<file path="src/rtl/noc_params.sv">
// Shared NoC parameters and flit types, including the depacketizer FSM state and depth default.
package noc_params;

  localparam int VC_NUM          = 2;
  localparam int VC_SIZE         = (VC_NUM > 1) ? $clog2(VC_NUM) : 1;
  localparam int PAYLOAD_W       = 16;
  localparam int DEPKT_BUF_DEPTH = 4;

  typedef enum logic [1:0] {
    HEAD     = 2'd0,
    BODY     = 2'd1,
    TAIL     = 2'd2,
    HEADTAIL = 2'd3
  } flit_label_t;

  typedef struct packed {
    flit_label_t            flit_label;
    logic [VC_SIZE-1:0]     vc_id;
    logic [PAYLOAD_W-1:0]   data;
  } flit_t;

  typedef struct packed {
    flit_label_t            flit_label;
    logic [PAYLOAD_W-1:0]   data;
  } flit_novc_t;

  typedef enum logic {
    IDLE   = 1'b0,
    STREAM = 1'b1
  } depkt_state_t;

  // Successor VC, wrapping modulo VC_NUM even when VC_NUM is not a power of two.
  function automatic logic [VC_SIZE-1:0] next_vc(input logic [VC_SIZE-1:0] v);
    if (int'(v) == VC_NUM - 1) next_vc = '0;
    else                       next_vc = v + 1'b1;
  endfunction

endpackage

</file>
<file path="src/rtl/depkt_vc_fifo.sv">
// Per-VC first-word-fall-through flit FIFO; head is valid the cycle after the first push.
// Pushes while full are dropped; pops while empty are ignored.
module depkt_vc_fifo
  import noc_params::*;
#(
  parameter int BUF_DEPTH = DEPKT_BUF_DEPTH
) (
  input  logic                       clk,
  input  logic                       rst_n,
  input  logic                       i_push,
  input  flit_novc_t                 i_din,
  input  logic                       i_pop,
  output flit_novc_t                 o_head,
  output logic                       o_empty,
  output logic                       o_full,
  output logic [$clog2(BUF_DEPTH):0] o_count
);

  localparam int AW = $clog2(BUF_DEPTH);

  flit_novc_t    r_mem [BUF_DEPTH];
  logic [AW-1:0] r_wr_ptr;
  logic [AW-1:0] r_rd_ptr;
  logic [AW:0]   r_count;
  logic          w_do_push;
  logic          w_do_pop;

  assign o_empty   = (r_count == '0);
  assign o_full    = (r_count == (AW+1)'(BUF_DEPTH));
  assign o_count   = r_count;
  assign o_head    = r_mem[r_rd_ptr];
  assign w_do_push = i_push && !o_full;
  assign w_do_pop  = i_pop && !o_empty;

  always_ff @(posedge clk or negedge rst_n) begin
    if (!rst_n) begin
      r_wr_ptr <= '0;
      r_rd_ptr <= '0;
      r_count  <= '0;
    end else begin
      if (w_do_push) r_wr_ptr <= r_wr_ptr + 1'b1;
      if (w_do_pop)  r_rd_ptr <= r_rd_ptr + 1'b1;
      case ({w_do_push, w_do_pop})
        2'b10:   r_count <= r_count + 1'b1;
        2'b01:   r_count <= r_count - 1'b1;
        default: r_count <= r_count;
      endcase
    end
  end

  // Storage needs no reset: the pointers and count define what is live.
  always_ff @(posedge clk) begin
    if (w_do_push) r_mem[r_wr_ptr] <= i_din;
  end

endmodule

</file>
<file path="src/rtl/noc_depacketizer.sv">
// Local-port ejection: per-VC FIFOs, round-robin packet-at-a-time drain, on/off and allocatable status.
// Optional DEPKT_CHECK_EN adds per-VC framing checks that drop bad flits and pulse err_o.
module noc_depacketizer
  import noc_params::*;
#(
  parameter int BUF_DEPTH = DEPKT_BUF_DEPTH
) (
  input  logic               clk,
  input  logic               rst_n,
  input  flit_t              flit_i,
  input  logic               valid_i,
  output logic [VC_NUM-1:0]  on_off_o,
  output logic [VC_NUM-1:0]  is_allocatable_o,
  output flit_novc_t         out_flit_o,
  output logic [VC_SIZE-1:0] out_vc_o,
  output logic               out_sop_o,
  output logic               out_eop_o,
  output logic               out_valid_o,
  input  logic               out_ready_i,
  output logic               err_o
);

  localparam int              CW       = $clog2(BUF_DEPTH) + 1;
  localparam logic [CW-1:0]   ON_LIMIT = CW'(BUF_DEPTH - 1);

  flit_novc_t         w_wr_flit;
  logic               w_is_head_in;
  logic               w_wr_ok;
  logic [VC_NUM-1:0]  w_push;
  logic [VC_NUM-1:0]  w_pop;
  logic [VC_NUM-1:0]  w_empty;
  logic [VC_NUM-1:0]  w_full;
  logic [VC_NUM-1:0]  w_cand;
  flit_novc_t         w_head  [VC_NUM];
  logic [CW-1:0]      w_count [VC_NUM];

  depkt_state_t       r_state;
  depkt_state_t       w_state_nxt;
  logic [VC_SIZE-1:0] r_rr_ptr;
  logic [VC_SIZE-1:0] w_rr_nxt;
  logic [VC_SIZE-1:0] r_lock_vc;
  logic [VC_SIZE-1:0] w_lock_nxt;
  logic [VC_SIZE-1:0] w_grant;
  logic [VC_SIZE-1:0] w_idx;
  logic [VC_SIZE-1:0] w_sel_vc;
  logic               w_found;
  logic               w_vld;
  logic               w_fire;
  flit_novc_t         w_sel_flit;
  logic [VC_NUM-1:0]  r_alloc;

  assign w_wr_flit    = '{flit_label: flit_i.flit_label, data: flit_i.data};
  assign w_is_head_in = (flit_i.flit_label == HEAD) || (flit_i.flit_label == HEADTAIL);

`ifdef DEPKT_CHECK_EN
  logic [VC_NUM-1:0] r_open;
  logic              r_err;
  logic              w_err;

  // A head is legal only on a closed VC and a body/tail only on an open one.
  always_comb begin
    w_err = 1'b0;
    if (valid_i) begin
      if (w_full[flit_i.vc_id])                      w_err = 1'b1;
      else if (w_is_head_in == r_open[flit_i.vc_id]) w_err = 1'b1;
    end
  end

  always_ff @(posedge clk or negedge rst_n) begin
    if (!rst_n) begin
      r_open <= '0;
      r_err  <= 1'b0;
    end else begin
      r_err <= w_err;
      for (int v = 0; v < VC_NUM; v++) begin
        if (w_push[v]) begin
          if (flit_i.flit_label == HEAD)      r_open[v] <= 1'b1;
          else if (flit_i.flit_label == TAIL) r_open[v] <= 1'b0;
        end
      end
    end
  end

  assign w_wr_ok = !w_err;
  assign err_o   = r_err;
`else
  assign w_wr_ok = 1'b1;
  assign err_o   = 1'b0;
`endif

  for (genvar v = 0; v < VC_NUM; v++) begin : g_vc
    assign w_push[v]   = valid_i && w_wr_ok && (flit_i.vc_id == VC_SIZE'(v));
    assign w_cand[v]   = !w_empty[v] &&
                         ((w_head[v].flit_label == HEAD) || (w_head[v].flit_label == HEADTAIL));
    assign on_off_o[v] = (w_count[v] < ON_LIMIT);

    depkt_vc_fifo #(.BUF_DEPTH(BUF_DEPTH)) u_fifo (
      .clk     (clk),
      .rst_n   (rst_n),
      .i_push  (w_push[v]),
      .i_din   (w_wr_flit),
      .i_pop   (w_pop[v]),
      .o_head  (w_head[v]),
      .o_empty (w_empty[v]),
      .o_full  (w_full[v]),
      .o_count (w_count[v])
    );
  end

  // Round-robin search for a VC whose FIFO head starts a packet.
  always_comb begin
    w_found = 1'b0;
    w_grant = '0;
    w_idx   = '0;
    for (int i = 0; i < VC_NUM; i++) begin
      w_idx = VC_SIZE'((int'(r_rr_ptr) + i) % VC_NUM);
      if (!w_found && w_cand[w_idx]) begin
        w_found = 1'b1;
        w_grant = w_idx;
      end
    end
  end

  always_comb begin
    w_state_nxt = r_state;
    w_rr_nxt    = r_rr_ptr;
    w_lock_nxt  = r_lock_vc;
    w_sel_vc    = '0;
    w_vld       = 1'b0;
    w_pop       = '0;
    case (r_state)
      IDLE: begin
        w_sel_vc = w_grant;
        w_vld    = w_found;
      end
      STREAM: begin
        w_sel_vc = r_lock_vc;
        w_vld    = !w_empty[r_lock_vc];
      end
      default: ;
    endcase
    w_sel_flit = w_head[w_sel_vc];
    out_sop_o  = w_vld && ((w_sel_flit.flit_label == HEAD) || (w_sel_flit.flit_label == HEADTAIL));
    out_eop_o  = w_vld && ((w_sel_flit.flit_label == TAIL) || (w_sel_flit.flit_label == HEADTAIL));
    w_fire     = w_vld && out_ready_i;
    if (w_fire) begin
      w_pop[w_sel_vc] = 1'b1;
      if (out_eop_o) begin
        w_state_nxt = IDLE;
        w_rr_nxt    = next_vc(w_sel_vc);
      end else if (r_state == IDLE) begin
        w_state_nxt = STREAM;
        w_lock_nxt  = w_sel_vc;
      end
    end
  end

  assign out_valid_o      = w_vld;
  assign out_flit_o       = w_sel_flit;
  assign out_vc_o         = w_sel_vc;
  assign is_allocatable_o = r_alloc;

  always_ff @(posedge clk or negedge rst_n) begin
    if (!rst_n) begin
      r_state   <= IDLE;
      r_rr_ptr  <= '0;
      r_lock_vc <= '0;
    end else begin
      r_state   <= w_state_nxt;
      r_rr_ptr  <= w_rr_nxt;
      r_lock_vc <= w_lock_nxt;
    end
  end

  // A new packet arriving wins over the previous one leaving on the same VC.
  always_ff @(posedge clk or negedge rst_n) begin
    if (!rst_n) begin
      r_alloc <= '1;
    end else begin
      for (int v = 0; v < VC_NUM; v++) begin
        if (w_push[v] && !w_full[v] && w_is_head_in) r_alloc[v] <= 1'b0;
        else if (w_pop[v] && out_eop_o)              r_alloc[v] <= 1'b1;
      end
    end
  end

endmodule

</file>
<file path="config.mk">
export PLATFORM = asap7
export DESIGN_NAME = noc_depacketizer
export DESIGN_NICKNAME = d
export VERILOG_FILES = /design/src/rtl/noc_params.sv /design/src/rtl/depkt_vc_fifo.sv /design/src/rtl/noc_depacketizer.sv
export SDC_FILE = /design/constraint.sdc
export NUM_CORES = 1
export LEC_CHECK = 0
export BUFFER_PORTS_ARGS = -buffer_cell BUFx2_ASAP7_75t_R
export CAP_MARGIN = 20
export CORE_MARGIN = 1.5
export CORE_UTILIZATION = 40
export CORNER = WC
export CTS_CLUSTER_DIAMETER = 50
export DETAILED_ROUTE_END_ITERATION = 10
export GPL_TIMING_DRIVEN = 0
export SYNTH_ARGS = -nofsm -noshare
export SYNTH_HDL_FRONTEND = slang
export SYNTH_HIERARCHICAL = 1
export SYNTH_MINIMUM_KEEP_SIZE = 0
export SYNTH_SLANG_ARGS = --single-unit
export TNS_END_PERCENT = 5
</file>
<file path="constraint.sdc">
# times in ps, capacitances in fF
create_clock -name clk -period 680 [get_ports clk]
set_input_delay 136 -clock clk [delete_from_list [all_inputs] [get_ports clk]]
set_output_delay 136 -clock clk [all_outputs]
set_load 10 [all_outputs]
</file>
# After elaboration in Yosys (flattened, before gate mapping)
# Memories as Yosys holds them, arrays and structs flattened.
# Index checks and enable logic that the tools add are counted.
op_classes:
  addsub: 10
  order_cmp: 8
  eq_ne: 11
  muxes: 30
  bitwise_logic: 4
  n_reduce_logical: 40
ops:
  columns: ["op", "count"]
  rows:
  - ["18-bit 2-to-1 mux", 3]
  - ["1-bit 2-to-1 mux", 21]
  - ["1-bit logical AND", 17]
  - ["2-bit == test, second input constant", 7]
  - ["3-bit case mux with 2 select lines", 2]
  - ["2-bit by 1-bit adder with 2-bit output, second input constant", 4]
  - ["2-bit logical NOT", 4]
  - ["1-bit by 2-bit less-than comparator with 1-bit output, second input constant", 4]
  - ["2-bit nonzero test", 4]
  - ["3-bit by 1-bit adder with 3-bit output, second input constant", 2]
  - ["3-bit == test, second input constant", 2]
  - ["1-bit logical NOT", 6]
  - ["3-bit logical NOT", 2]
  - ["3-bit by 2-bit less-than comparator with 1-bit output, second input constant", 2]
  - ["3-bit by 1-bit subtractor with 3-bit output, second input constant", 2]
  - ["1-bit logical OR", 5]
  - ["2-bit by 1-bit == test with 1-bit output, second input constant", 2]
  - ["1-bit case mux with 2 select lines", 2]
  - ["1-bit NOT", 3]
  - ["3-bit AND reduction", 1]
  - ["1-bit adder, second input constant", 2]
  - ["2-bit greater-or-equal comparator, second input constant", 1]
  - ["2-bit 2-to-1 mux", 1]
  - ["1-bit NOT with 2-bit output", 1]
  - ["3 further kinds", 3]
totals:
  register_bits: 19
  mem_bits_rw: 144
  inputBits: 23
  output_inout_bits: 27
  elab_cells: 116
  mem_count: 2
memory_table:
  columns: ["name", "depth", "width", "read_ports", "rd_ports_with_merged_regs", "wr", "line", "rtl"]
  rows:
  - ["g_vc[0].u_fifo.r_mem", 4, 18, 1, 0, 1, "depkt_vc_fifo.sv:21", "flit_novc_t r_mem [BUF_DEPTH];"]
  - ["g_vc[1].u_fifo.r_mem", 4, 18, 1, 0, 1, "depkt_vc_fifo.sv:21", null]

# Depth between registers and ports, before layout
# An unclocked memory read counts as a cell.
logic_depth:
  word_depth: 21
  mapped_depth: 16
  mapped_depth_nobuf: 12

# Modules after synthesis
# The synthesis kept the hierarchy.
modules_own_cells:
  columns: ["mod", "n_inst", "cells_per_inst", "area_each_um2", "seq_area_each_um2"]
  rows:
  - ["depkt_vc_fifo at g_vc[1].u_fifo", 1, 421, 54.660, 23.649]
  - ["depkt_vc_fifo at g_vc[0].u_fifo", 1, 421, 54.646, 23.649]
  - ["noc_depacketizer", 1, 101, 10.702, 1.895]

# Least setup slack after synthesis
# OpenSTA, ideal clock, no wires.
synth_path:
  kind: "reg-to-reg"
  startpoint: "register g_vc[1].u_fifo.r_rd_ptr[0]"
  endpoint: "register g_vc[1].u_fifo.r_count[2]"
  setup_ps: 11.2
  arrival_ps: 746.1
  required_time_ps: 668.8
  path_slack_ps: -77.3
  stages_incl_launch_ff: 16
  path_buffers: 4
  period_less_slack_ps: 757.3
  path_cell_list: "DFFASRHQNx1 -> BUFx2 -> BUFx2 -> OA211x2 -> AO21x1 -> XNOR2x1 -> NAND3x1 -> OA22x2 -> INVx2 -> BUFx3 -> AND2x2 -> INVx1 -> NAND2x1 -> OR4x1 -> OA211x2 -> BUFx2"
synth_lines:
  columns: ["item", "line", "rtl"]
  rows:
  - ["start, declared", "depkt_vc_fifo.sv:23", "logic [AW-1:0] r_rd_ptr;"]
  - ["start signal, assigned", "depkt_vc_fifo.sv:42", "if (w_do_pop) r_rd_ptr <= r_rd_ptr + 1'b1;"]
  - ["end signal, assigned", "depkt_vc_fifo.sv:44", "2'b10: r_count <= r_count + 1'b1;"]
  - ["end signal, assigned", "depkt_vc_fifo.sv:45", "2'b01: r_count <= r_count - 1'b1;"]
  - ["end signal, assigned", "depkt_vc_fifo.sv:46", "default: r_count <= r_count;"]
  - ["end, declared", "depkt_vc_fifo.sv:24", "logic [AW:0] r_count;"]

==> reports/results.txt <==
outcome: complete, but fails checks
failing checks: negative setup slack
Starting DRT DRC Count: 169
CTS max path bufs: 2
Critical Path RT: 544 ps
CP Max Fanout: 10
CP Cell Sequence: BUFx6f, BUFx4f, OA211x2, AO21x2, XNOR2x1, NAND3x1, OA22x2, INVx3, BUFx6f, AND2x4, OA21x2, BUFx6f
Avg Cell Area, Syn: 0.127 um2
Cell Rows: 63
I/O Buffers: 48
fraction of registers with async set/reset: 0.117
CTS Buf Count: 17
DIE AREA: 413 um2
H-tree depth: 4
Detailed Routing Iterations Pass 1: 3
grt ovf: 0
#FFs+latches synth: 163
Worst-path clk slew: 26 ps
commonest non-fill, non-tap cell in the layout: NAND2x1
Hold Crit Class: input pin to async pin
P&R area growth vs syn: 16.7%
Buf/Inv on CP: 5
synth unique cells: 36
synthesized area: 120 um2
reg2reg end: g_vc[0].u_fifo/o_count[2]
vias: 8,253
Root Buffer: BUFx4
Die X: 20.3 um
Die Span Y: 20.3 um
clk sinks: 163
Tmin final: 828 ps
wire length per cell: 2.23 um
Via density: 7.01
CP max stage cell: DFFASRHQNx1
# diodes: 0
gr usage total: 0.0773
Worst Skew: 8.86 ps
largest net degree at the start of global routing: 20
Top FF cell, synth: DFFHQNx1
Post-route DRC: 0
slew margin rel.: 0.526
Worst path most repeated cell: BUFx6f
setup_tns: -3029 ps
final core utilization: 0.477
Non-Filler Instances: 1,178
Ports: 50
Arr. time, crit path: 692 ps
startpoint types: flop
CTS tree: done
Core Region: 294 um2
RSZ-0062 raised after global routing: yes
reg2reg start: g_vc[0].u_fifo/r_rd_ptr[0]
Max-Cap Viols: 0
yosys warns: 34
CP endpoint kind: output port
HPWL Detailed: 1.90 mm
fin crit share: 1.22
Final WS setup: -148 ps
post-synthesis instance total: 943
final hold slack: 28.7 ps
share of cells above drive strength 1: 0.393
clock latency on the worst-skew pair: 126 ps
Routability Congestion: 0.551
Reg2Reg Depth: 16
layout net count: 1,062
commonest non-fill, non-tap cells in the layout: NAND2x1, DFFHQNx1, OA21x2, AO21x1, INVx1
first-pass GRT wire length: 4.00 mm
Crit path max-delay family: compound AO/OA/AOI/OAI gates
Hold Fails Final Rpt: 0
r2r setup slk: -28 ps
Max Fclk: 1210 MHz
final antenna-violating net count: 0
Starting Density: 0.408
dpl cells: 1,133
worst-margin pin slew: 152 ps
max-slew violation count: 0
Filler Cell Count: 1,538
drt total wl: 2.62 mm
vias in the first global route: 7,426
Crit Path Class: flop to output port
slowest cell delay on critical path: 101 ps
Seq/Total Area, Yosys: 0.410
Setup-failing EPs final: 26
==> state kept, by name, indices dropped and copies added (netlist names) <==
signal                flops
g_vc.u_fifo/o_count       6
r_lock_vc                 1
r_state                   1
g_vc.u_fifo/r_mem       144
is_allocatable_o          2
r_rr_ptr                  1
g_vc.u_fifo/r_wr_ptr      4
g_vc.u_fifo/r_rd_ptr      4
==> layer usage <==
layer / vias to the layer above / GRT usage / wire length (um)
M4: 29 / 0.0183 / 171
M2: 4628 / 0.198 / 1210
M1: 3261 / - / -
M6: 0 / 0 / 0
M5: 0 / 0.0148 / 35
M3: 335 / 0.146 / 1210
M7: - / 0 / 0
==> how the worst max path moves through the flow <==
stage                                     startpoint  cells after the start  slack, ps                   endpoint
final                     g_vc[1].u_fifo/r_rd_ptr[0]                     12       -148                  out_sop_o
after global routing      g_vc[0].u_fifo/r_rd_ptr[0]                     13       -174                  out_sop_o
after CTS                 g_vc[0].u_fifo/r_rd_ptr[0]                     13       -155                  out_sop_o
after detailed placement  g_vc[1].u_fifo/r_rd_ptr[1]                     14        -94  g_vc[0].u_fifo/o_count[2]
after global placement    g_vc[1].u_fifo/r_rd_ptr[1]                     14        -89  g_vc[0].u_fifo/o_count[2]
after floorplan           g_vc[1].u_fifo/r_rd_ptr[0]                     11        -12             out_flit_o[10]
==> cell families after synthesis <==
| logic type | Yosys count | share of synthesized area |
|---|---|---|
| other cells | 4 | 0.00146 |
| buf+inv | 169 | 0.0989 |
| flops | 163 | 0.410 |
| compound gates | 308 | 0.259 |
| xor+xnor | 13 | 0.0179 |
| simple gates | 286 | 0.213 |
==> worst register-to-register path, stage by stage, from the launching register on <==
cell and delay, ps:
DFFASRHQNx1 95, BUFx6f 46, BUFx12f 33, NAND2x2 9, OA211x2 54, AO21x2 47
XNOR2x1 36, AND3x1 31, OA22x2 56, BUFx6f 39, BUFx2 38, AND2x4 34
INVx3 21, NAND2x1 24, OR4x1 59, OA211x2 54, BUFx2 30
==> repair_timing <==
item / in CTS / in global routing
gates cloned: 1 / 0
endpoints found under the setup margin: 31 / 30
hold buffers: 0 / 0
pin swaps: 8 / 7
resized for setup: 110 / 7
setup buffers: 9 / 3
==> metrics by stage <==
step	cell area [um2]	setup slack, ps
2_1_floorplan	121	-12.1
6_report	140	-148
3_5_place_dp	128	-94.0
4_1_cts	140	-155
3_3_place_gp	128	-88.8
5_1_grt	140	-174
==> final cells by class <==
cell class / instances / area, um2 / area share
inverters: 95 / 4.36 / 0.0311
well taps: 126 / 3.67 / 0.0262
flip-flops and latches: 163 / 49.2 / 0.351
clock inverters: 9 / 2.03 / 0.0145
multi-input cells: 607 / 59.1 / 0.422
repair buffers: 61 / 6.50 / 0.0464
plain buffers: 74 / 8.86 / 0.0633
tie cells: 20 / 0.875 / 0.00625
clock buffers: 23 / 5.44 / 0.0388
==> synth_stat cells (all sizes together), types with 3 or more instances <==
master	n	area (um2)
XNOR2	10	1.66
OA211	45	5.25
BUF	74	7.64
AND3	44	3.85
NOR2	39	3.41
NAND2	153	13.6
OAI21	6	0.700
AO21	131	11.7
XOR2	3	0.481
DFFHQN	144	42.0
AND2	31	2.77
DFFASRHQN	19	7.20
OA21	117	11.9
INV	95	4.23
OR4	4	0.408
AND4	4	0.408
AOI21	4	0.467
OR3	7	0.612
TIEHI	3	0.131
Power is left out: the tool's default activity adds up to more than one toggle a clock period on the data nets, which glitch-free logic cannot reach.
